This design was run with a modified .lib file in place of the original IHP SG13G2 PDK's. Gate delays, capacitances and power were changed (see the excerpt below), so these are not the results of the original IHP SG13G2. The PDK's .lef, .gds and wire RC files are unchanged.

[src/rtl/counter_seq_pkg.sv]
// counter_seq_pkg: shared constants, mode encodings and the controller
// state type for the counter sequencer.
package counter_seq_pkg;

    // Default datapath geometry
    localparam int DEF_WIDTH  = 3;
    localparam int DEF_STEP_W = 4;

    // Command mode encodings (2'b11 is folded onto MODE_UP)
    localparam logic [1:0] MODE_UP     = 2'b00;
    localparam logic [1:0] MODE_DOWN   = 2'b01;
    localparam logic [1:0] MODE_BOUNCE = 2'b10;

    // Controller states
    typedef enum logic [1:0] {
        IDLE = 2'b00,
        RUN  = 2'b01,
        DONE = 2'b10
    } state_t;

    // Map a raw command mode onto one of the three supported modes
    function automatic logic [1:0] norm_mode(input logic [1:0] mode);
        logic [1:0] m;
        case (mode)
            MODE_UP:     m = MODE_UP;
            MODE_DOWN:   m = MODE_DOWN;
            MODE_BOUNCE: m = MODE_BOUNCE;
            default:     m = MODE_UP;
        endcase
        return m;
    endfunction

endpackage

[src/rtl/counter_seq_dir.sv]
// counter_seq_dir: combinational stepping rule for the sequencer.
// Given the mode, the stored bounce direction and the current count it
// returns the effective (post-flip) direction of the step taken from this
// count, the count after that step, and the effective direction of the
// step after it. The last output lets the controller register cnt_up one
// full cycle ahead of the edge that uses it.
module counter_seq_dir
    import counter_seq_pkg::*;
#(
    parameter int WIDTH = DEF_WIDTH
) (
    input  logic [1:0]       mode,
    input  logic             dir,
    input  logic [WIDTH-1:0] count,
    output logic             eff_dir,
    output logic [WIDTH-1:0] next_count,
    output logic             next_dir
);

    localparam logic [WIDTH-1:0] CNT_MAX = {WIDTH{1'b1}};
    localparam logic [WIDTH-1:0] CNT_MIN = {WIDTH{1'b0}};
    localparam logic [WIDTH-1:0] CNT_ONE = WIDTH'(1'b1);

    // Direction of the step leaving the current count (bounce flips at the ends)
    always_comb begin
        eff_dir = 1'b1;
        case (mode)
            MODE_UP: begin
                eff_dir = 1'b1;
            end
            MODE_DOWN: begin
                eff_dir = 1'b0;
            end
            MODE_BOUNCE: begin
                if (dir && (count == CNT_MAX)) begin
                    eff_dir = 1'b0;
                end else if (!dir && (count == CNT_MIN)) begin
                    eff_dir = 1'b1;
                end else begin
                    eff_dir = dir;
                end
            end
            default: begin
                eff_dir = 1'b1;
            end
        endcase
    end

    // Count after one step, modulo 2^WIDTH
    always_comb begin
        next_count = count;
        if (eff_dir) begin
            next_count = count + CNT_ONE;
        end else begin
            next_count = count - CNT_ONE;
        end
    end

    // Direction of the following step, seen from the post-step count
    always_comb begin
        next_dir = 1'b1;
        case (mode)
            MODE_UP: begin
                next_dir = 1'b1;
            end
            MODE_DOWN: begin
                next_dir = 1'b0;
            end
            MODE_BOUNCE: begin
                if (eff_dir && (next_count == CNT_MAX)) begin
                    next_dir = 1'b0;
                end else if (!eff_dir && (next_count == CNT_MIN)) begin
                    next_dir = 1'b1;
                end else begin
                    next_dir = eff_dir;
                end
            end
            default: begin
                next_dir = 1'b1;
            end
        endcase
    end

endmodule

[src/rtl/counter_seq_ctrl.sv]
// counter_seq_ctrl: command-driven sequencer for the up/down counter.
// Accepts (mode, steps) over valid/ready and issues exactly that many
// registered enable pulses with a registered direction, while keeping a
// shadow copy of the count. Optional feature macro: COUNTER_SEQ_PAUSE_EN
// (adds the pause input that holds stepping during RUN).
module counter_seq_ctrl
    import counter_seq_pkg::*;
#(
    parameter int WIDTH  = DEF_WIDTH,
    parameter int STEP_W = DEF_STEP_W
) (
    input  logic              clock,
    input  logic              clear,
    input  logic              cmd_valid,
    output logic              cmd_ready,
    input  logic [1:0]        cmd_mode,
    input  logic [STEP_W-1:0] cmd_steps,
`ifdef COUNTER_SEQ_PAUSE_EN
    input  logic              pause,
`endif
    output logic              cnt_en,
    output logic              cnt_up,
    output logic [WIDTH-1:0]  count,
    output logic              busy,
    output logic              done
);

    localparam logic [STEP_W-1:0] STEPS_ZERO = {STEP_W{1'b0}};
    localparam logic [STEP_W-1:0] STEPS_ONE  = STEP_W'(1'b1);
    localparam logic [WIDTH-1:0]  CNT_ZERO   = {WIDTH{1'b0}};

    state_t            state_r;
    logic [1:0]        mode_r;
    logic [STEP_W-1:0] steps_left_r;
    logic              dir_r;
    logic [WIDTH-1:0]  count_r;
    logic              cnt_en_r;
    logic              cnt_up_r;
    logic              busy_r;
    logic              done_r;
    logic              cmd_ready_r;

    logic              pause_s;
    logic              accept_s;
    logic [1:0]        dir_mode_s;
    logic              eff_dir_s;
    logic [WIDTH-1:0]  next_count_s;
    logic              next_dir_s;

`ifdef COUNTER_SEQ_PAUSE_EN
    assign pause_s = pause;
`else
    assign pause_s = 1'b0;
`endif

    assign accept_s = cmd_valid & cmd_ready_r;

    // In IDLE the stepping rule looks at the incoming command so the first
    // cnt_up is right on the accepting edge; afterwards it uses the latched mode
    always_comb begin
        dir_mode_s = mode_r;
        if (state_r == IDLE) begin
            dir_mode_s = norm_mode(cmd_mode);
        end else begin
            dir_mode_s = mode_r;
        end
    end

    counter_seq_dir #(
        .WIDTH (WIDTH)
    ) u_dir (
        .mode       (dir_mode_s),
        .dir        (dir_r),
        .count      (count_r),
        .eff_dir    (eff_dir_s),
        .next_count (next_count_s),
        .next_dir   (next_dir_s)
    );

    // Controller FSM: all outputs registered. A step happens on every edge
    // that sees cnt_en_r high, so the shadow count moves on exactly the same
    // edges as the external counter.
    always_ff @(posedge clock) begin
        if (clear) begin
            state_r      <= IDLE;
            mode_r       <= MODE_UP;
            steps_left_r <= STEPS_ZERO;
            dir_r        <= 1'b1;
            count_r      <= CNT_ZERO;
            cnt_en_r     <= 1'b0;
            cnt_up_r     <= 1'b1;
            busy_r       <= 1'b0;
            done_r       <= 1'b0;
            cmd_ready_r  <= 1'b1;
        end else begin
            case (state_r)
                IDLE: begin
                    done_r <= 1'b0;
                    if (accept_s) begin
                        mode_r       <= norm_mode(cmd_mode);
                        steps_left_r <= cmd_steps;
                        busy_r       <= 1'b1;
                        cmd_ready_r  <= 1'b0;
                        if (cmd_steps != STEPS_ZERO) begin
                            state_r  <= RUN;
                            cnt_en_r <= 1'b1;
                            cnt_up_r <= eff_dir_s;
                        end else begin
                            state_r  <= DONE;
                            cnt_en_r <= 1'b0;
                            done_r   <= 1'b1;
                        end
                    end else begin
                        busy_r      <= 1'b0;
                        cmd_ready_r <= 1'b1;
                        cnt_en_r    <= 1'b0;
                    end
                end
                RUN: begin
                    if (cnt_en_r) begin
                        // the counter steps on this edge; mirror it
                        count_r      <= next_count_s;
                        steps_left_r <= steps_left_r - STEPS_ONE;
                        if (mode_r == MODE_BOUNCE) begin
                            dir_r <= eff_dir_s;
                        end else begin
                            dir_r <= dir_r;
                        end
                        if (steps_left_r == STEPS_ONE) begin
                            state_r  <= DONE;
                            cnt_en_r <= 1'b0;
                            done_r   <= 1'b1;
                        end else begin
                            cnt_en_r <= ~pause_s;
                            cnt_up_r <= next_dir_s;
                        end
                    end else begin
                        // paused cycle: nothing moves, just re-arm
                        cnt_en_r <= ~pause_s;
                        cnt_up_r <= eff_dir_s;
                    end
                end
                DONE: begin
                    state_r     <= IDLE;
                    done_r      <= 1'b0;
                    busy_r      <= 1'b0;
                    cmd_ready_r <= 1'b1;
                    cnt_en_r    <= 1'b0;
                end
                default: begin
                    state_r     <= IDLE;
                    done_r      <= 1'b0;
                    busy_r      <= 1'b0;
                    cmd_ready_r <= 1'b1;
                    cnt_en_r    <= 1'b0;
                end
            endcase
        end
    end

    assign cnt_en    = cnt_en_r;
    assign cnt_up    = cnt_up_r;
    assign count     = count_r;
    assign busy      = busy_r;
    assign done      = done_r;
    assign cmd_ready = cmd_ready_r;

endmodule

[config.mk]
export PLATFORM = ihp-sg13g2
export DESIGN_NAME = counter_seq_ctrl
export DESIGN_NICKNAME = d
export VERILOG_FILES = /design/src/rtl/counter_seq_pkg.sv /design/src/rtl/counter_seq_dir.sv /design/src/rtl/counter_seq_ctrl.sv
export SDC_FILE = /design/constraint.sdc
export NUM_CORES = 1
export LEC_CHECK = 0
export BUFFER_PORTS_ARGS = -buffer_cell sg13g2_buf_2
export CORE_AREA = 20 20 83 86
export CTS_CLUSTER_SIZE = 5
export DETAILED_ROUTE_END_ITERATION = 10
export DIE_AREA = 0 0 103 106
export GPL_ROUTABILITY_DRIVEN = 0
export LIB_FILES = /design/modified/sg13g2_stdcell_typ_1p20V_25C.lib
export PLACE_DENSITY = 0.67
export SKIP_LAST_GASP = 1
export SYNTH_ARGS = -nofsm -noshare
export SYNTH_HDL_FRONTEND = slang
export SYNTH_SLANG_ARGS = --single-unit
[constraint.sdc]
create_clock -name clock -period 2.6 [get_ports clock]
set_input_delay 0.26 -clock clock [delete_from_list [all_inputs] [get_ports clock]]
set_output_delay 0.26 -clock clock [all_outputs]
set_load 0.03 [all_outputs]
[ihp-sg13g2_excerpts/config.mk]
# Excerpt of ihp-sg13g2/config.mk
# The design's config.mk overrides what is set with ?=.
export DONT_USE_CELLS += \
sg13g2_lgcp_1 \
sg13g2_sighold \
sg13g2_slgcp_1 \
sg13g2_dfrbp_2
export MIN_ROUTING_LAYER    ?= Metal2
export MAX_ROUTING_LAYER    ?= Metal5
[ihp-sg13g2_excerpts/tech.lef]
# Excerpt of ihp-sg13g2/lef/sg13g2_tech.lef
LAYER Metal1
  TYPE ROUTING ;
  DIRECTION HORIZONTAL ;
  PITCH 0.42 ;
  WIDTH 0.16 ;
END Metal1
LAYER Metal2
  TYPE ROUTING ;
  DIRECTION VERTICAL ;
  PITCH 0.48 ;
  WIDTH 0.20 ;
END Metal2
LAYER Metal3
  TYPE ROUTING ;
  DIRECTION HORIZONTAL ;
  PITCH 0.42 ;
  WIDTH 0.20 ;
END Metal3
LAYER Metal4
  TYPE ROUTING ;
  DIRECTION VERTICAL ;
  PITCH 0.48 ;
  WIDTH 0.20 ;
END Metal4
LAYER Metal5
  TYPE ROUTING ;
  DIRECTION HORIZONTAL ;
  PITCH 0.42 ;
  WIDTH 0.20 ;
END Metal5
# Excerpt of ihp-sg13g2/lef/sg13g2_stdcell.lef
SITE CoreSite
  CLASS CORE ;
  SIZE 0.48 BY 3.78 ;
END CoreSite
[ihp-sg13g2_excerpts/setRC.tcl]
# Excerpt of ihp-sg13g2/setRC.tcl
# kohm/um and pF/um, for estimates until the routed wires are extracted.
set_layer_rc -layer Metal2 -resistance 2.53519E-03 -capacitance 1.69121E-04
set_layer_rc -layer Metal3 -resistance 1.54329E-03 -capacitance 1.82832E-04
set_layer_rc -layer Metal4 -resistance 6.31424E-04 -capacitance 1.66454E-04
set_layer_rc -layer Metal5 -resistance 6.84051E-04 -capacitance 8.57431E-05
set_wire_rc -signal -resistance 2.07259E-03 -capacitance 1.73072E-04
set_wire_rc -clock -resistance 2.48603E-03 -capacitance 1.44812E-04
[ihp-sg13g2_excerpts/modified/cells.lib]
/* modified .lib: these are not the original PDK's values */
/* An excerpt, not the whole library; the values are the modified ones that the flow read. It holds,
   for a selection of cell families, the type with the most instances after synthesis of the first
   run. It also covers part of the worst setup path after synthesis of the first run. Some of that
   path's arcs have their delay table, with only the index points near the path's slews and loads.
   Where several tables fit an arc's edges, the slowest sets its delay; tables that set no delay on
   this path are left out. Further tables are examples, with their first few index points only.
   Other cells, attributes and tables are omitted. */
/* /design/modified/sg13g2_stdcell_typ_1p20V_25C.lib (modified) */
library (sg13g2_stdcell_typ_1p20V_25C) {
  delay_model : table_lookup;
  capacitive_load_unit (1,pf);
  leakage_power_unit : "1pW";
  time_unit : "1ns";
  voltage_unit : "1V";
  nom_voltage : 1.2;
  power_lut_template (POWER_7x7ds1) {
    variable_1 : input_transition_time;
    variable_2 : total_output_net_capacitance;
  }
  lu_table_template (TIMING_DELAY_7x7ds1) {
    variable_1 : input_net_transition;
    variable_2 : total_output_net_capacitance;
  }
  power_lut_template (passive_POWER_7x1ds1) {
    variable_1 : input_transition_time;
  }
  cell (sg13g2_a21o_1) {
    area : 12.7008;
    pin (X) {
      direction : "output";
      function : "((A1*A2)+B1)";
      timing () {
        related_pin : "A2";
        timing_sense : positive_unate;
        timing_type : combinational;
        when : "!B1";
        cell_rise (TIMING_DELAY_7x7ds1) {
          index_1 ("0.0186, 0.0966, 0.174");
          index_2 ("0.001, 0.0234");
          values ( \
            "0.0813033, 0.149067", \
            "0.113195, 0.181365", \
            "0.136484, 0.205706" \
          );
        }
      }
    }
    pin (A1) {
      direction : "input";
      capacitance : 0.00244582;
      rise_capacitance : 0.00243898;
      fall_capacitance : 0.00245267;
    }
    pin (A2) {
      direction : "input";
      capacitance : 0.00252661;
      rise_capacitance : 0.00256625;
      fall_capacitance : 0.00248695;
    }
    pin (B1) {
      direction : "input";
      capacitance : 0.00236847;
      rise_capacitance : 0.00242636;
      fall_capacitance : 0.00231058;
    }
  }
  cell (sg13g2_a21oi_1) {
    area : 9.072;
    cell_leakage_power : 117.911;
    pin (Y) {
      direction : "output";
      function : "!((A1*A2)+B1)";
      internal_power () {
        related_pin : "B1";
        rise_power (POWER_7x7ds1) {
          index_1 ("0.0186, 0.0966");
          index_2 ("0.001, 0.0234");
          values ( \
            "0.00123468, 0.00148102", \
            "0.00120195, 0.00134401" \
          );
        }
      }
    }
    pin (A1) {
      direction : "input";
      capacitance : 0.00271253;
      rise_capacitance : 0.00268733;
      fall_capacitance : 0.00273773;
    }
    pin (A2) {
      direction : "input";
      capacitance : 0.00274454;
      rise_capacitance : 0.00278624;
      fall_capacitance : 0.00270284;
    }
    pin (B1) {
      direction : "input";
      capacitance : 0.00259046;
      rise_capacitance : 0.00265392;
      fall_capacitance : 0.00252701;
    }
  }
  cell (sg13g2_and3_1) {
    area : 12.7008;
    cell_leakage_power : 288.924;
    pin (X) {
      direction : "output";
      function : "(A*B*C)";
      timing () {
        related_pin : "C";
        timing_sense : positive_unate;
        timing_type : combinational;
        cell_fall (TIMING_DELAY_7x7ds1) {
          index_1 ("0.0186, 0.0966");
          index_2 ("0.001, 0.0234, 0.039");
          values ( \
            "0.089171, 0.164872, 0.210485", \
            "0.138801, 0.21543, 0.26122" \
          );
        }
      }
    }
    pin (A) {
      direction : "input";
      capacitance : 0.00251036;
      rise_capacitance : 0.00250331;
      fall_capacitance : 0.0025174;
    }
    pin (B) {
      direction : "input";
      capacitance : 0.00248927;
      rise_capacitance : 0.00253096;
      fall_capacitance : 0.00244757;
    }
    pin (C) {
      direction : "input";
      capacitance : 0.00249726;
      rise_capacitance : 0.00255084;
      fall_capacitance : 0.00244367;
    }
  }
  cell (sg13g2_buf_1) {
    area : 7.2576;
    cell_leakage_power : 165.475;
    pin (X) {
      direction : "output";
      function : "A";
      timing () {
        related_pin : "A";
        timing_sense : positive_unate;
        timing_type : combinational;
        cell_rise (TIMING_DELAY_7x7ds1) {
          index_1 ("0.0186, 0.0966, 0.174");
          index_2 ("0.001, 0.0234");
          values ( \
            "0.0387667, 0.0899457", \
            "0.06472, 0.116398", \
            "0.0809546, 0.133208" \
          );
        }
      }
    }
    pin (A) {
      direction : "input";
      capacitance : 0.00208232;
      rise_capacitance : 0.00210931;
      fall_capacitance : 0.00205533;
    }
  }
  cell (sg13g2_dfrbpq_1) {
    area : 48.9888;
    cell_leakage_power : 842.351;
    pin (Q) {
      direction : "output";
      function : "IQ";
      timing () {
        related_pin : "CLK";
        timing_sense : non_unate;
        timing_type : rising_edge;
        cell_rise (TIMING_DELAY_7x7ds1) {
          index_1 ("0.0186, 0.0966");
          index_2 ("0.039, 0.0648, 0.108");
          values ( \
            "0.304603, 0.387253, 0.524727", \
            "0.348604, 0.430843, 0.568407" \
          );
        }
      }
    }
    pin (CLK) {
      direction : "input";
      capacitance : 0.00249271;
      rise_capacitance : 0.00267242;
      fall_capacitance : 0.00228306;
      internal_power () {
        rise_power (passive_POWER_7x1ds1) {
          index_1 ("0.0186, 0.0966");
          values ( \
            "0.00673855, 0.0065029" \
          );
        }
      }
    }
    pin (D) {
      direction : "input";
      capacitance : 0.00127766;
      rise_capacitance : 0.00126858;
      fall_capacitance : 0.00128675;
    }
    pin (RESET_B) {
      direction : "input";
      capacitance : 0.00457799;
      rise_capacitance : 0.00458693;
      fall_capacitance : 0.00457054;
    }
    ff (IQ,IQN) {
      clear : "RESET_B'";
      clocked_on : "CLK";
      next_state : "D";
    }
  }
  cell (sg13g2_inv_1) {
    area : 5.4432;
    cell_leakage_power : 98.285;
    pin (Y) {
      direction : "output";
      function : "!(A)";
      timing () {
        related_pin : "A";
        timing_sense : negative_unate;
        timing_type : combinational;
        cell_rise (TIMING_DELAY_7x7ds1) {
          index_1 ("0.0186, 0.0966, 0.174");
          index_2 ("0.001, 0.0234, 0.039");
          values ( \
            "0.0234438, 0.0967825, 0.146076", \
            "0.0454101, 0.145212, 0.19647", \
            "0.0563836, 0.183574, 0.24081" \
          );
        }
      }
    }
    pin (A) {
      direction : "input";
      capacitance : 0.00283878;
      rise_capacitance : 0.00289001;
      fall_capacitance : 0.00278755;
    }
  }
  cell (sg13g2_mux2_1) {
    area : 18.144;
    cell_leakage_power : 243.876;
    pin (X) {
      direction : "output";
      function : "(!S*A0)+(S*A1)";
      timing () {
        related_pin : "S";
        timing_sense : negative_unate;
        timing_type : combinational;
        when : "(A0 * !A1)";
        cell_fall (TIMING_DELAY_7x7ds1) {
          index_1 ("0.0966, 0.174, 0.3294");
          index_2 ("0.001, 0.0234");
          values ( \
            "0.156513, 0.216577", \
            "0.175872, 0.235829", \
            "0.203642, 0.263684" \
          );
        }
      }
    }
    pin (A0) {
      direction : "input";
      capacitance : 0.00333666;
      rise_capacitance : 0.00338761;
      fall_capacitance : 0.0032857;
    }
    pin (A1) {
      direction : "input";
      capacitance : 0.00346153;
      rise_capacitance : 0.00351228;
      fall_capacitance : 0.00341078;
    }
    pin (S) {
      direction : "input";
      capacitance : 0.00606037;
      rise_capacitance : 0.00611591;
      fall_capacitance : 0.00600484;
    }
  }
  cell (sg13g2_nand2_1) {
    area : 7.2576;
    cell_leakage_power : 113.744;
    pin (Y) {
      direction : "output";
      function : "!(A*B)";
    }
    pin (A) {
      direction : "input";
      capacitance : 0.00323224;
      rise_capacitance : 0.00327896;
      fall_capacitance : 0.00318553;
    }
    pin (B) {
      direction : "input";
      capacitance : 0.00333549;
      rise_capacitance : 0.00346755;
      fall_capacitance : 0.00320342;
    }
  }
  cell (sg13g2_nand3_1) {
    area : 9.072;
    pin (Y) {
      direction : "output";
      function : "!(A*B*C)";
      timing () {
        related_pin : "B";
        timing_sense : negative_unate;
        timing_type : combinational;
        cell_fall (TIMING_DELAY_7x7ds1) {
          index_1 ("0.0186, 0.0966");
          index_2 ("0.001, 0.0234, 0.039");
          values ( \
            "0.0362541, 0.128277, 0.191518", \
            "0.0539246, 0.151684, 0.215244" \
          );
        }
      }
    }
    pin (A) {
      direction : "input";
      capacitance : 0.00322534;
      rise_capacitance : 0.00326563;
      fall_capacitance : 0.00318506;
    }
    pin (B) {
      direction : "input";
      capacitance : 0.00337063;
      rise_capacitance : 0.0034887;
      fall_capacitance : 0.00325256;
    }
    pin (C) {
      direction : "input";
      capacitance : 0.00333667;
      rise_capacitance : 0.00347228;
      fall_capacitance : 0.00320106;
    }
  }
  cell (sg13g2_nor2_1) {
    area : 7.2576;
    cell_leakage_power : 100.337;
    pin (Y) {
      direction : "output";
      function : "!(A+B)";
      internal_power () {
        related_pin : "B";
        rise_power (POWER_7x7ds1) {
          index_1 ("0.0186, 0.0966");
          index_2 ("0.001, 0.0234");
          values ( \
            "0.00135263, 0.00160562", \
            "0.00130212, 0.00145224" \
          );
        }
      }
    }
    pin (A) {
      direction : "input";
      capacitance : 0.00364882;
      rise_capacitance : 0.00361462;
      fall_capacitance : 0.00368302;
    }
    pin (B) {
      direction : "input";
      capacitance : 0.00350287;
      rise_capacitance : 0.00359132;
      fall_capacitance : 0.00341441;
    }
  }
  cell (sg13g2_nor3_2) {
    area : 16.3296;
    pin (Y) {
      direction : "output";
      function : "!(A+B+C)";
      timing () {
        related_pin : "B";
        timing_sense : negative_unate;
        timing_type : combinational;
        cell_rise (TIMING_DELAY_7x7ds1) {
          index_1 ("0.0186, 0.0966");
          index_2 ("0.001, 0.0468");
          values ( \
            "0.076343, 0.317886", \
            "0.105307, 0.352216" \
          );
        }
      }
    }
    pin (A) {
      direction : "input";
      capacitance : 0.00691163;
      rise_capacitance : 0.00683269;
      fall_capacitance : 0.00699056;
    }
    pin (B) {
      direction : "input";
      capacitance : 0.00690216;
      rise_capacitance : 0.00690018;
      fall_capacitance : 0.00690413;
    }
    pin (C) {
      direction : "input";
      capacitance : 0.00668622;
      rise_capacitance : 0.00689178;
      fall_capacitance : 0.00648065;
    }
  }
  cell (sg13g2_o21ai_1) {
    area : 9.072;
    cell_leakage_power : 224.153;
    pin (Y) {
      direction : "output";
      function : "!((A1+A2)*B1)";
      timing () {
        related_pin : "A1";
        timing_sense : negative_unate;
        timing_type : combinational;
        cell_rise (TIMING_DELAY_7x7ds1) {
          index_1 ("0.0186, 0.0966, 0.174");
          index_2 ("0.001, 0.0234, 0.039");
          values ( \
            "0.0594889, 0.199028, 0.294576", \
            "0.08486, 0.227868, 0.323668", \
            "0.101357, 0.252551, 0.348701" \
          );
        }
      }
    }
    pin (A1) {
      direction : "input";
      capacitance : 0.00387728;
      rise_capacitance : 0.00398381;
      fall_capacitance : 0.00377076;
    }
    pin (A2) {
      direction : "input";
      capacitance : 0.00384169;
      rise_capacitance : 0.00405667;
      fall_capacitance : 0.00362671;
    }
    pin (B1) {
      direction : "input";
      capacitance : 0.00369107;
      rise_capacitance : 0.00379456;
      fall_capacitance : 0.00358759;
    }
  }
  cell (sg13g2_or2_1) {
    area : 9.072;
    pin (X) {
      direction : "output";
      function : "(A+B)";
      timing () {
        related_pin : "B";
        timing_sense : positive_unate;
        timing_type : combinational;
        cell_rise (TIMING_DELAY_7x7ds1) {
          index_1 ("0.174, 0.3294");
          index_2 ("0.001, 0.0234, 0.039");
          values ( \
            "0.0732992, 0.118971, 0.148422", \
            "0.093447, 0.141479, 0.170784" \
          );
        }
      }
    }
    pin (A) {
      direction : "input";
      capacitance : 0.00195031;
      rise_capacitance : 0.00194285;
      fall_capacitance : 0.00195777;
    }
    pin (B) {
      direction : "input";
      capacitance : 0.00181472;
      rise_capacitance : 0.00185568;
      fall_capacitance : 0.00177376;
    }
  }
  cell (sg13g2_or4_1) {
    area : 14.5152;
    cell_leakage_power : 126.591;
    pin (X) {
      direction : "output";
      function : "(A+B+C+D)";
    }
    pin (A) {
      direction : "input";
      capacitance : 0.0020444;
      rise_capacitance : 0.00205481;
      fall_capacitance : 0.002034;
    }
    pin (B) {
      direction : "input";
      capacitance : 0.00197275;
      rise_capacitance : 0.00200048;
      fall_capacitance : 0.00194503;
    }
    pin (C) {
      direction : "input";
      capacitance : 0.00194687;
      rise_capacitance : 0.00198714;
      fall_capacitance : 0.0019066;
    }
    pin (D) {
      direction : "input";
      capacitance : 0.00188201;
      rise_capacitance : 0.00196439;
      fall_capacitance : 0.00179963;
    }
  }
  cell (sg13g2_tiehi) {
    area : 7.2576;
    cell_leakage_power : 63.292;
    pin (L_HI) {
      direction : "output";
      function : "1";
    }
  }
  cell (sg13g2_xnor2_1) {
    area : 14.5152;
    cell_leakage_power : 220.087;
    pin (Y) {
      direction : "output";
      function : "!(A^B)";
      timing () {
        related_pin : "A";
        timing_sense : non_unate;
        timing_type : combinational;
        cell_rise (TIMING_DELAY_7x7ds1) {
          index_1 ("0.0186, 0.0966");
          index_2 ("0.001, 0.0234, 0.039");
          values ( \
            "0.0533082, 0.182687, 0.27082", \
            "0.080299, 0.214211, 0.302701" \
          );
        }
      }
    }
    pin (A) {
      direction : "input";
      capacitance : 0.00455365;
      rise_capacitance : 0.00458053;
      fall_capacitance : 0.00452677;
    }
    pin (B) {
      direction : "input";
      capacitance : 0.00412153;
      rise_capacitance : 0.00413878;
      fall_capacitance : 0.00410428;
    }
  }
}
(results with the modified .lib)
# Yosys cells after proc, flatten, opt, wreduce, memory -nomap -nowiden
# Index checks and enable logic that the tools add are counted.
# totals
register_bits	17
output_inout_bits	8
inputBits	9
wordCells	82
# op_classes
n_reduce_logical	18
bitwise	1
muxes	36
eq_ne	14
n_addsub	3
# ops
operator	count
2-to-1 mux 1 bit	18
one-hot mux 1 bit (2 select lines)	7
2-to-1 mux 2 bit	5
AND reduction 3 bit	3
2-to-1 mux 4 bit	2
one-hot mux 2 bit (2 select lines)	2
one-hot mux 4 bit (2 select lines)	1
equality test 2 x 1 -> 1 bit, second input constant	3
equality test 2 bit, second input constant	3
equality test 3 bit, second input constant	2
logical NOT 3 bit	2
inequality test 2 bit, second input constant	3
AND reduction 2 bit	3
equality test 4 x 1 -> 1 bit, second input constant	1
logical AND 1 bit	4
AND reduction 4 bit	1
nonzero test 4 bit	1
subtractor 4 x 1 -> 4 bit, second input constant	1
adder 3 x 1 -> 3 bit, second input constant	1
2-to-1 mux 3 bit	1
inequality test 3 bit, second input constant	1
subtractor 3 x 1 -> 3 bit, second input constant	1
logical NOT 1 bit	2
logical NOT 2 bit	1
other kinds (3)	3

# Depth between registers and ports, before layout
# Gate-level depths: netlist of the first run.
# depth
word_depth	14
mapped_depth	7
ltp_nobuf	6

# Cells and area by module
# Synthesis of the first run repeated with hierarchy kept, for this count alone.
# hier_totals
cells_unflattened	140
area_unflattened_um2	2155.4
# modules_own_cells
mod	seq_area_each_um2	area_each_um2	cells_each	n_inst
counter_seq_ctrl	832.8	1729.1	99	1
counter_seq_dir	0.0	426.3	41	1

# Worst setup path before layout of the first run
# No wires, ideal clock.
# synth_timing
path_kind	reg-to-reg
startpoint	register count_r[1] (netlist: count[1])
endpoint	register count_r[1] (netlist: count[1])
required_time_ns	2.461
synth_period_minus_slack_ns	1.153
stages_incl_launch_ff	7
n_path_buf	0
setup_time_ns	0.139
arrival_time_ns	1.014
path_slack_ns	1.447
path_cell_list	dfrbpq_1 -> or2_1 -> a21o_1 -> nand3_1 -> and3_1 -> nor3_2 -> mux2_1
# synth_via
elab_chain_cells	6
elab_cells_between_ends	10
cone_classes	add/sub (2); eq/ne (1); mux (4); reduce/logical (3)
# synth_lines
item	line_no	source
from (decl)	counter_seq_ctrl.sv:36	logic [WIDTH-1:0] count_r;
from (signal assigned)	counter_seq_ctrl.sv:122	count_r <= next_count_s;
logical NOT 3 bit	counter_seq_dir.sv:37	end else if (!dir && (count == CNT_MIN)) begin
logical AND 1 bit	counter_seq_dir.sv:37	
2-to-1 mux 1 bit	counter_seq_dir.sv:37	
2-to-1 mux 1 bit	counter_seq_dir.sv:35	if (dir && (count == CNT_MAX)) begin
one-hot mux 1 bit (2 select lines)	counter_seq_dir.sv:27	case (mode)
2-to-1 mux 3 bit *	counter_seq_dir.sv:52	if (eff_dir) begin
# Mark *: on every way between the ends. The rest lies on a longest branch, timed or not.
# A chain may end at the register's enable or synchronous reset.

# Final worst setup path of the first run
# layout_timing
startpoint	register state_r[1]
endpoint	register count_r[1] (netlist: count[1])
# layout_via
elab_chain_cells	5
elab_cells_between_ends	8
cone_classes	eq/ne (3); mux (3); reduce/logical (2)
# layout_lines
item	line_no	source
from (decl)	counter_seq_ctrl.sv:32	state_t state_r;
from (signal assigned)	counter_seq_ctrl.sv:85	state_r <= IDLE;
from (signal assigned)	counter_seq_ctrl.sv:105	state_r <= RUN;
from (signal assigned)	counter_seq_ctrl.sv:109	state_r <= DONE;
logical NOT 2 bit	counter_seq_ctrl.sv:62	if (state_r == IDLE) begin
2-to-1 mux 2 bit	counter_seq_ctrl.sv:62	
equality test 2 bit / equality test 2 x 1 -> 1 bit (equally long branches)	counter_seq_dir.sv:27	
one-hot mux 1 bit (2 select lines)	counter_seq_dir.sv:27	
2-to-1 mux 3 bit	counter_seq_dir.sv:52	
# Parallel ways exist; a longest one is shown, timed or not.

# The excerpt's cells in the synthesized netlist of the first run
# synth_cells_by_type
cell_type	count	total_area_um2
dfrbpq_1	17	832.8
nor2_1	17	123.4
a21oi_1	11	99.8
o21ai_1	10	90.7
nand2_1	7	50.8
inv_1	6	32.7
mux2_1	3	54.4
a21o_1	3	38.1
nand3_1	3	27.2
buf_1	2	14.5
nor3_2	1	16.3
or4_1	1	14.5
xnor2_1	1	14.5
and3_1	1	12.7
or2_1	1	9.1
tiehi	1	7.3
other types (12)	29	315.6
all cells	114	1754.4

# Slew, load and delay along the worst setup path after synthesis of the first run
# No wires, ideal clock.
# synth_launch
path_kind	reg-to-reg
launch_clock_arrival_ns	0.0000
# synth_arcs
cell_type	arc	edges	input_transition_ns	output_load_pF	arc_delay_ns	t_out_ns
dfrbpq_1	CLK to Q	rise to rise	0.0000	0.0514	0.3337	0.3337
or2_1	B to X	rise to rise	0.2474	0.0050	0.0912	0.4249
a21o_1	A2 to X	rise to rise	0.0265	0.0035	0.0921	0.5170
nand3_1	B to Y	rise to fall	0.0363	0.0106	0.0801	0.5970
and3_1	C to X	fall to fall	0.0756	0.0069	0.1456	0.7426
nor3_2	B to Y	fall to rise	0.0456	0.0061	0.1136	0.8562
mux2_1	S to X	rise to fall	0.0982	0.0013	0.1577	1.0138
# synth_path_end
arrival_time_ns	1.0138
required_time_ns	2.4610
path_slack_ns	1.4471

(results with the modified .lib)
==> results of run 1 <==
cells by family (layout without fill, tap and decap cells):
logic type / count (synthesis) / in the layout
other cells: 1 / 17
simple gates: 54 / 54
xor+xnor: 1 / 1
mux: 4 / 4
flops: 17 / 17
buf+inv: 9 / 32
compound gates: 28 / 28
path summary, 6_finish.rpt:
check / depth (start not counted) / endpoint / slack (ns)
worst max register to register: 6 / count[1]$_SDFFE_PP0P_ / 1.33
worst max-delay path: 6 / count[1]$_SDFFE_PP0P_ / 1.33
worst min register to register: 2 / cnt_up$_SDFFE_PP1P_ / 0.35
worst min-delay path: 2 / count[0]$_SDFFE_PP0P_ / 0.29
through the flow:
stage | instances | instance area, µm² | power [µW] | worst slack [ns] | hold WS (ns)
after floorplan | 130 | 1871 | 305.7 | 1.447 | 0.3389
final | 153 | 2054 | 413.3 | 1.334 | 0.2850
after global routing | 153 | 2054 | 439.3 | 1.227 | 0.2907
after CTS | 153 | 2054 | 415.5 | 1.334 | 0.2864
after global placement | 145 | 1992 | 327.1 | 1.340 | 0.3360
after detailed placement | 145 | 1992 | 330.3 | 1.319 | 0.3383
flip-flops by register name, summed over array words and instances, names as in the netlist:
signal	cells
cmd_ready	1
steps_left_r	4
cnt_en	1
count	3
mode_r	2
cnt_up	1
dir_r	1
done	1
busy	1
state_r	2
power by group through the flow:
stage | sequential [µW] | combinational [µW] | clock (µW)
final | 244 | 84.5 | 84.6
after global routing | 246 | 95.9 | 97.4
after CTS | 244 | 84.0 | 87.4
after detailed placement | 246 | 83.8 | 0
after global placement | 246 | 81.3 | 0
after floorplan | 251 | 54.4 | 0
layout make-up:
| cell class | count | share of cell area |
|---|---|---|
| Inverter | 6 | 0.01590 |
| Clock inverter | 3 | 0.007951 |
| Timing Repair Buffer | 18 | 0.07774 |
| Tie cell | 17 | 0.06007 |
| Clock buffer | 5 | 0.02208 |
| Sequential cell | 17 | 0.4055 |
| Multi-Input combinational cell | 87 | 0.4108 |
routing by layer:
layer | global-route usage | up-vias | share of wire
Metal4 | 0 | 0 | 0.022
Metal1 | - | 468 | -
Metal3 | 0.06715 | 15 | 0.43
Metal5 | 0 | - | 0
Metal2 | 0.1287 | 398 | 0.55
cell usage in the layout, fill, tap and decap left out, drive strengths merged, types with 2 or more instances in the layout:
| cell | synthesis | routed |
|---|---|---|
| inv | 6 | 9 |
| nor2b | 9 | 9 |
| mux2 | 4 | 4 |
| a21oi | 11 | 11 |
| nor2 | 18 | 18 |
| nand2b | 2 | 2 |
| buf | 3 | 23 |
| nor4 | 3 | 3 |
| a22oi | 3 | 3 |
| nor3 | 7 | 7 |
| dfrbpq | 17 | 17 |
| nand3 | 3 | 3 |
| a21o | 3 | 3 |
| o21ai | 10 | 10 |
| tiehi | 1 | 17 |
| nand2 | 7 | 7 |
==> results.sh, run 1 <==
export IMPL_outcome="finished, final reports clean"
export IMPL_htree_levels=2
export IMPL_cts_reportedPaths_clkPinSlew_ns=0.04
export IMPL_crit_path_start="state_r[1]$_SDFFE_PP0P_"
export IMPL_syn_inst=114
export IMPL_combPwrFrac=0.205
export IMPL_worstMarginPinSlew_ns=0.3420
export IMPL_worstPathCellList="nor2_2 -> nor3_1 -> a21oi_1 -> and3_1 -> nor3_2 -> mux2_1"
export IMPL_synth_area_leaders="dfrbpq_1 (47%), nor2_1 (7.0%), a21oi_1 (5.7%), o21ai_1 (5.2%), nor2b_1 (3.6%)"
export IMPL_drv_fanout=0
export IMPL_route_metal4_wl_um=71
export IMPL_cts_root_buf="buf_2"
export IMPL_grt_pass1_wl_mm=5.414
export IMPL_multi_input_comb_area_um2=843.7
export IMPL_regArea_um2=832.8
export IMPL_avgSynthCellArea_um2=15.39
export IMPL_startpoint_type="flop"
export IMPL_grt_overflow_total=0
export IMPL_wl_metal3_mm=1.383
export IMPL_critPathSlowestCell="dfrbpq_1"
export IMPL_core_area_mm2=0.003774
export IMPL_crit_buf_inv=0
export IMPL_synth_cell_types=28
export IMPL_drv_cap=0
export IMPL_tapCellCount=0
export IMPL_cts_sinks=17
export IMPL_p_switching_uw=130.7
export IMPL_yosys_area_top_type="dfrbpq_1"
export IMPL_p_int_uw=282.4
export IMPL_wl_metal2_mm=1.777
export IMPL_ys_warn_count=1
export IMPL_synth_top_flop_cell="dfrbpq_1"
export IMPL_num_io_pins=17
export IMPL_path_delay_family="simple AND/OR/NAND/NOR gates"
export IMPL_die_area_mm2=0.01092
export IMPL_hold_path_class="input port to flop"
export IMPL_ctsResizeCount=0
export IMPL_synth_comb_area_leader="simple AND/OR/NAND/NOR gates"
export IMPL_cp_end_kind="flop"
export IMPL_slew_viol_final=0
export IMPL_setup_tns_final_ns=0
export IMPL_hold_viol=0
export IMPL_start_util=0.4649
export IMPL_grt_pass1_vias=909
export IMPL_rsz0062_at_grt="false"
export IMPL_slew_headroom=0.8636
export IMPL_fillCellCount=230
export IMPL_ctsHoldBuffers=0
export IMPL_nets=161
export IMPL_grt_max_degree=9
export IMPL_synthSimpleGateAreaFrac=0.2730
export IMPL_die_height_um=106
export IMPL_fin_crit_sh=0.4868
export IMPL_antenna_found_initial=0
export IMPL_clkLatencyLatePin_ns=0.14
export IMPL_vdd_drop_max_v=0.001399
export IMPL_synthXorXnorAreaFrac=0.008274
export IMPL_wl_per_cell_um=21.12
export IMPL_cp_max_fo=6
export IMPL_max_stage_delay_ns=0.30
export IMPL_synth_mux_area_frac=0.04240
export IMPL_netlist_area_leader_share=0.4747
export IMPL_initialDrtViolationCount=45
export IMPL_fin_crit_ns=1.266
export IMPL_post_route_util=0.5442
export IMPL_power_density_mw_per_mm2=201.2
export IMPL_cts_buffer_depth=2
export IMPL_die_x_um=103
export IMPL_max_freq_ghz=0.7901
export IMPL_cts_buffers_inserted=5
export IMPL_routed_wl_mm=3.232
export IMPL_leakage_uw=0.1314
export IMPL_finalSetupViolCount=0
export IMPL_cp_data_arrival_time_ns=1.27
export IMPL_worstHoldStart="clear"
export IMPL_synth_compound_area_share=0.1571
export IMPL_port_buffer_count=16
export IMPL_fin_worst_skew_ns=0.004991
export IMPL_area_growth_pct=17.06
export IMPL_p_seq_frac=0.591
export IMPL_synth_common_cells="dfrbpq_1 (17), nor2_1 (17), a21oi_1 (11)"
export IMPL_antenna_cells=0
export IMPL_dr_pass1_iters=4
export IMPL_cts_setup_buffers=0
export IMPL_cts_tree="built"
export IMPL_syn_area_mm2=0.001755
export IMPL_hpwl_mm=2.503
export IMPL_via_per_inst=5.758
export IMPL_worst_ep_required_time_ns=2.61
export IMPL_r2r_start="state_r[1]$_SDFFE_PP0P_"
export IMPL_num_rows=16
export IMPL_track_usage=0.04662
export IMPL_drcViolationCount=0
export IMPL_vias=881
export IMPL_path_class="flop to flop"
export IMPL_clock_power_share=0.205
export IMPL_route_antenna_remaining_nets=0
export IMPL_yosysSeqAreaShare=0.4747
export IMPL_layout_drive_gt1_share=0.1699
export IMPL_switching_share=0.3163
export IMPL_ys_seq_elements=17
Power figures use the tool's default switching activity.
==> run 2, diff against run 1 <==
- clock period: 2.6 -> 1.3 ns (I/O delays scaled with it)
(results with the modified .lib)
==> results.sh, run 2 (synthesis gave the netlist of run 1 again) <==
export IMPL_path_class="flop to flop"
export IMPL_regToRegSetupSlack_ns=0.08
export IMPL_grt_max_degree=9
export IMPL_cp_max_fo=6
export IMPL_leakage_uw=0.1320
export IMPL_htree_levels=2
export IMPL_route_antenna_remaining_nets=0
export IMPL_clock_power_share=0.202
export IMPL_final_cell_mix="buf_2 (21), nor2_1 (17), dfrbpq_1 (17), tiehi (17), a21oi_1 (11)"
export IMPL_cts_sinks=17
export IMPL_area_growth_pct=19.55
export IMPL_initialDrtViolationCount=49
export IMPL_cp_end_kind="flop"
export IMPL_p_switching_uw=257.7
export IMPL_slew_viol_final=0
export IMPL_routed_wl_mm=3.008
export IMPL_tapCellCount=0
export IMPL_rsz0062_at_grt="false"
export IMPL_cts_root_buf="buf_2"
export IMPL_drcViolationCount=0
export IMPL_critPathSlowestCell="dfrbpq_1"
export IMPL_slew_headroom=0.8944
export IMPL_worstPathCellList="nor2_2 -> mux2_2 -> nand3_1 -> and3_1 -> nor3_2 -> mux2_1"
export IMPL_layout_drive_gt1_share=0.1635
export IMPL_clkLatencyLatePin_ns=0.14
export IMPL_cts_tree="built"
export IMPL_p_seq_frac=0.584
export IMPL_outcome="finished, final reports clean"
export IMPL_max_stage_delay_ns=0.26
export IMPL_grt_pass1_wl_mm=5.076
export IMPL_ctsResizeCount=0
export IMPL_post_dp_cell_area_mm2=0.002036
export IMPL_start_util=0.4649
export IMPL_die_x_um=103
export IMPL_track_usage=0.04344
export IMPL_hold_viol=0
export IMPL_die_height_um=106
export IMPL_p_int_uw=569.4
export IMPL_antenna_cells=0
export IMPL_drv_fanout=0
export IMPL_cts_buffer_depth=2
export IMPL_stdcell_area_mm2=0.002097
export IMPL_cts_buffers_inserted=5
export IMPL_nets=167
export IMPL_vias=863
export IMPL_switching_share=0.3115
export IMPL_cp_data_arrival_time_ns=1.23
export IMPL_num_io_pins=17
export IMPL_startpoint_type="flop"
export IMPL_worst_ep_required_time_ns=1.31
export IMPL_dr_pass1_iters=4
export IMPL_hpwl_mm=2.365
export IMPL_num_rows=16
export IMPL_core_area_mm2=0.003774
export IMPL_regMostFlops="steps_left_r"
export IMPL_cts_reportedPaths_clkPinSlew_ns=0.04
export IMPL_die_area_mm2=0.01092
export IMPL_worstMarginPinSlew_ns=0.2648
export IMPL_drv_cap=0
export IMPL_largest_reg_flops=4
export IMPL_port_buffer_count=16
export IMPL_mostFrequentLayoutCell="buf_2"
export IMPL_fin_worst_skew_ns=0.005536
export IMPL_antenna_found_initial=0
export IMPL_fin_crit_ns=1.221
export IMPL_setup_tns_final_ns=0
export IMPL_max_freq_ghz=0.8191
export IMPL_ctsHoldBuffers=0
export IMPL_finalSetupViolCount=0
export IMPL_hold_path_class="input port to flop"
export IMPL_vdd_drop_max_v=0.002169
export IMPL_wl_per_cell_um=18.92
export IMPL_grt_overflow_total=0
export IMPL_via_per_inst=5.428
export IMPL_cts_setup_buffers=0
export IMPL_fin_crit_sh=0.9391
export IMPL_grt_pass1_vias=904
export IMPL_combPwrFrac=0.214
export IMPL_power_density_mw_per_mm2=394.4
-- run 2: worst paths after layout --
kind	from	to	depth (start not counted)
hold / removal	cmd_steps[0]	steps_left_r[0]$_SDFFE_PP0P_	3
setup / recovery	state_r[0]$_SDFFE_PP0P_	count[1]$_SDFFE_PP0P_	6
setup reg to reg	state_r[0]$_SDFFE_PP0P_	count[1]$_SDFFE_PP0P_	6
hold reg to reg	cnt_up$_SDFFE_PP1P_	cnt_up$_SDFFE_PP1P_	2
-- run 2: metrics by stage --
step	hold WS (ns)	power [µW]	std cells	util	setup WS [ns]
after CTS	0.1993	830.8	159	0.5558	0.07865
final	0.2050	827.2	159	0.5558	0.07918
after global placement	0.3294	660.2	151	0.5394	0.1363
after global routing	0.2129	883.6	159	0.5558	0.02425
after floorplan	0.2781	611.4	130	-	0.1471
after detailed placement	0.3437	663.8	151	0.5394	0.08662
-- run 2: power groups by stage --
stage               Clock [µW]  Combinational [µW]  Sequential [µW]
floorplan                    0                 109              503
global placement             0                 174              486
detailed placement           0                 175              488
CTS                        171                 176              484
global route               196                 201              487
finish                     167                 177              483
-- run 2: final cells by class --
cell class                      count  area (µm²)
Inverter                            6       32.66
Tie cell                           17       123.4
Sequential cell                    17       832.8
Multi-Input combinational cell     87       843.7
Clock inverter                      3       16.33
Timing Repair Buffer               24       203.2
Clock buffer                        5       45.36
Fill cell                         213        1677
-- run 2: critical path, delay by kind of cell (launching register included) --
family | cells | cell delay (ns)
DFF | 1 | 0.26
muxes | 2 | 0.31
and+or+nand+nor | 4 | 0.52
-- run 2: metal layers --
| metal | up-vias | GRT usage | wire, µm |
|---|---|---|---|
| Metal2 | 377 | 0.1136 | 1575 |
| Metal4 | 0 | 0 | 59 |
| Metal1 | 478 | - | - |
| Metal3 | 8 | 0.06715 | 1373 |
| Metal5 | - | 0 | 0 |
==> run 3, diff against run 2 <==
- RECOVER_POWER: default -> 50
- SLEW_MARGIN: default -> 30
(results with the modified .lib)
==> results.sh, run 3 (synthesis gave the netlist of run 1 again) <==
export IMPL_p_seq_frac=0.587
export IMPL_use_metal4=0
export IMPL_stdcell_area_mm2=0.002079
export IMPL_rsz0062_at_grt="false"
export IMPL_cts_root_buf="buf_2"
export IMPL_cts_tree="built"
export IMPL_fillCellCount=220
export IMPL_clock_power_share=0.202
export IMPL_rr_worst_depth=6
export IMPL_worst_ep_required_time_ns=1.31
export IMPL_cp_end_kind="flop"
export IMPL_worstPathCellList="nor2_2 -> nor3_1 -> a21oi_1 -> and3_1 -> nor3_2 -> mux2_1"
export IMPL_htree_levels=2
export IMPL_hold_path_depth=3
export IMPL_post_route_worst_setup_slack_ns=0.07384
export IMPL_crit_buf_inv=0
export IMPL_use_metal2=0.1136
export IMPL_clkLatencyLatePin_ns=0.14
export IMPL_initialDrtViolationCount=53
export IMPL_critPathSlowestCell="dfrbpq_1"
export IMPL_via_per_inst=5.440
export IMPL_vias=865
export IMPL_routed_wl_mm=3.023
export IMPL_die_height_um=106
export IMPL_grt_max_degree=9
export IMPL_antenna_found_initial=0
export IMPL_route_antenna_remaining_nets=0
export IMPL_cts_buffers_inserted=5
export IMPL_finalSetupViolCount=0
export IMPL_max_freq_ghz=0.8156
export IMPL_hold_path_class="input port to flop"
export IMPL_post_dp_cell_area_mm2=0.002036
export IMPL_multi_input_comb_area_um2=840.1
export IMPL_regArea_um2=832.8
export IMPL_combPwrFrac=0.211
export IMPL_metal3_usage=0.06715
export IMPL_port_buffer_count=16
export IMPL_dr_pass1_iters=4
export IMPL_power_density_mw_per_mm2=395.8
export IMPL_worstMarginPinSlew_ns=0.2813
export IMPL_regToRegSetupSlack_ns=0.07
export IMPL_switching_share=0.3125
export IMPL_fin_worst_skew_ns=0.005041
export IMPL_regMostFlops="steps_left_r"
export IMPL_hold_end="steps_left_r[0]$_SDFFE_PP0P_"
export IMPL_final_cell_mix="nor2_1 (17), dfrbpq_1 (17), tiehi (17)"
export IMPL_grt_pass1_wl_mm=5.076
export IMPL_drv_fanout=0
export IMPL_leakage_uw=0.1314
export IMPL_drv_cap=0
export IMPL_slew_viol_final=0
export IMPL_hpwl_mm=2.365
export IMPL_drcViolationCount=0
export IMPL_antenna_cells=0
export IMPL_p_int_uw=565.7
export IMPL_cp_max_fo=6
export IMPL_core_area_mm2=0.003774
export IMPL_num_rows=16
export IMPL_ctsHoldBuffers=0
export IMPL_outcome="finished, final reports clean"
export IMPL_setup_tns_final_ns=0
export IMPL_vdd_drop_max_v=0.002170
export IMPL_track_usage=0.04344
export IMPL_cts_buffer_depth=2
export IMPL_start_util=0.4649
export IMPL_die_x_um=103
export IMPL_slew_headroom=0.8878
export IMPL_layout_drive_gt1_share=0.1069
export IMPL_fin_crit_sh=0.9432
export IMPL_pre_cts_ws_ns=0.08662
export IMPL_die_area_mm2=0.01092
export IMPL_grt_pass1_vias=904
export IMPL_cts_sinks=17
export IMPL_grt_overflow_total=0
export IMPL_startpoint_type="flop"
export IMPL_path_delay_family="simple AND/OR/NAND/NOR gates"
export IMPL_area_growth_pct=18.51
export IMPL_cp_data_arrival_time_ns=1.24
export IMPL_hold_viol=0
export IMPL_num_io_pins=17
export IMPL_path_class="flop to flop"
export IMPL_tapCellCount=0
export IMPL_grt_busiest_layer="Metal2"
export IMPL_cts_setup_buffers=0
export IMPL_rr_endpoint="count[1]$_SDFFE_PP0P_"
export IMPL_wl_per_cell_um=19.01
export IMPL_cts_reportedPaths_clkPinSlew_ns=0.04
export IMPL_holdWs_ns=0.2053
export IMPL_max_stage_delay_ns=0.29
export IMPL_worstHoldStart="cmd_steps[0]"
export IMPL_nets=167
export IMPL_post_route_util=0.5510
export IMPL_ctsResizeCount=0
export IMPL_largest_reg_flops=4
export IMPL_r2r_start="state_r[0]$_SDFFE_PP0P_"
export IMPL_fin_crit_ns=1.226
export IMPL_p_switching_uw=257.2
[run 3: cell count changes in the layout (fill, tap and decap cells not counted)]
cell,change
buf_2,-8
buf_1,+8
nor2b_1,+1
nor2b_2,-1
[run 3: worst min-delay path: cells and delay by family]
family                 cells  cell delay, ns
AO/OA/AOI/OAI              2            0.12
buffers and inverters      1            0.05
[run 3: layout make-up]
cell class | instances | share of cell area
flip-flops and latches | 17 | 0.4005
inverters | 6 | 0.01571
repair buffers | 24 | 0.09075
clock inverters | 3 | 0.007853
clock buffers | 5 | 0.02182
tie cells | 17 | 0.05934
multi-input cells | 87 | 0.4040
[run 3: power by group through the flow]
stage | Clock [µW] | Combinational (µW) | Sequential (µW)
after CTS | 171 | 176 | 484
final | 166 | 173 | 483
after global placement | 0 | 174 | 486
after global routing | 196 | 197 | 486
after floorplan | 0 | 109 | 503
after detailed placement | 0 | 175 | 488
[run 3: worst max-delay path by stage]
stage / cells after the start / slack, ns / to / start
after floorplan: 6 / 0.15 / count[1]$_SDFFE_PP0P_ / count[1]$_SDFFE_PP0P_
after global placement: 6 / 0.14 / count[1]$_SDFFE_PP0P_ / state_r[0]$_SDFFE_PP0P_
after detailed placement: 6 / 0.09 / count[1]$_SDFFE_PP0P_ / state_r[0]$_SDFFE_PP0P_
after CTS: 6 / 0.08 / count[1]$_SDFFE_PP0P_ / state_r[0]$_SDFFE_PP0P_
after global routing: 6 / 0.03 / count[1]$_SDFFE_PP0P_ / state_r[0]$_SDFFE_PP0P_
final: 6 / 0.07 / count[1]$_SDFFE_PP0P_ / state_r[0]$_SDFFE_PP0P_
[run 3: per-layer routing]
metal,vias up,wire (µm)
Metal5,-,0
Metal4,0,15
Metal3,6,1367
Metal2,381,1640
Metal1,478,-
[run 3: metrics by stage]
stage / total power (µW) / cells
after floorplan: 611.4 / 130
after global placement: 660.2 / 151
after detailed placement: 663.8 / 151
after CTS: 830.8 / 159
after global routing: 879.0 / 159
final: 823.1 / 159
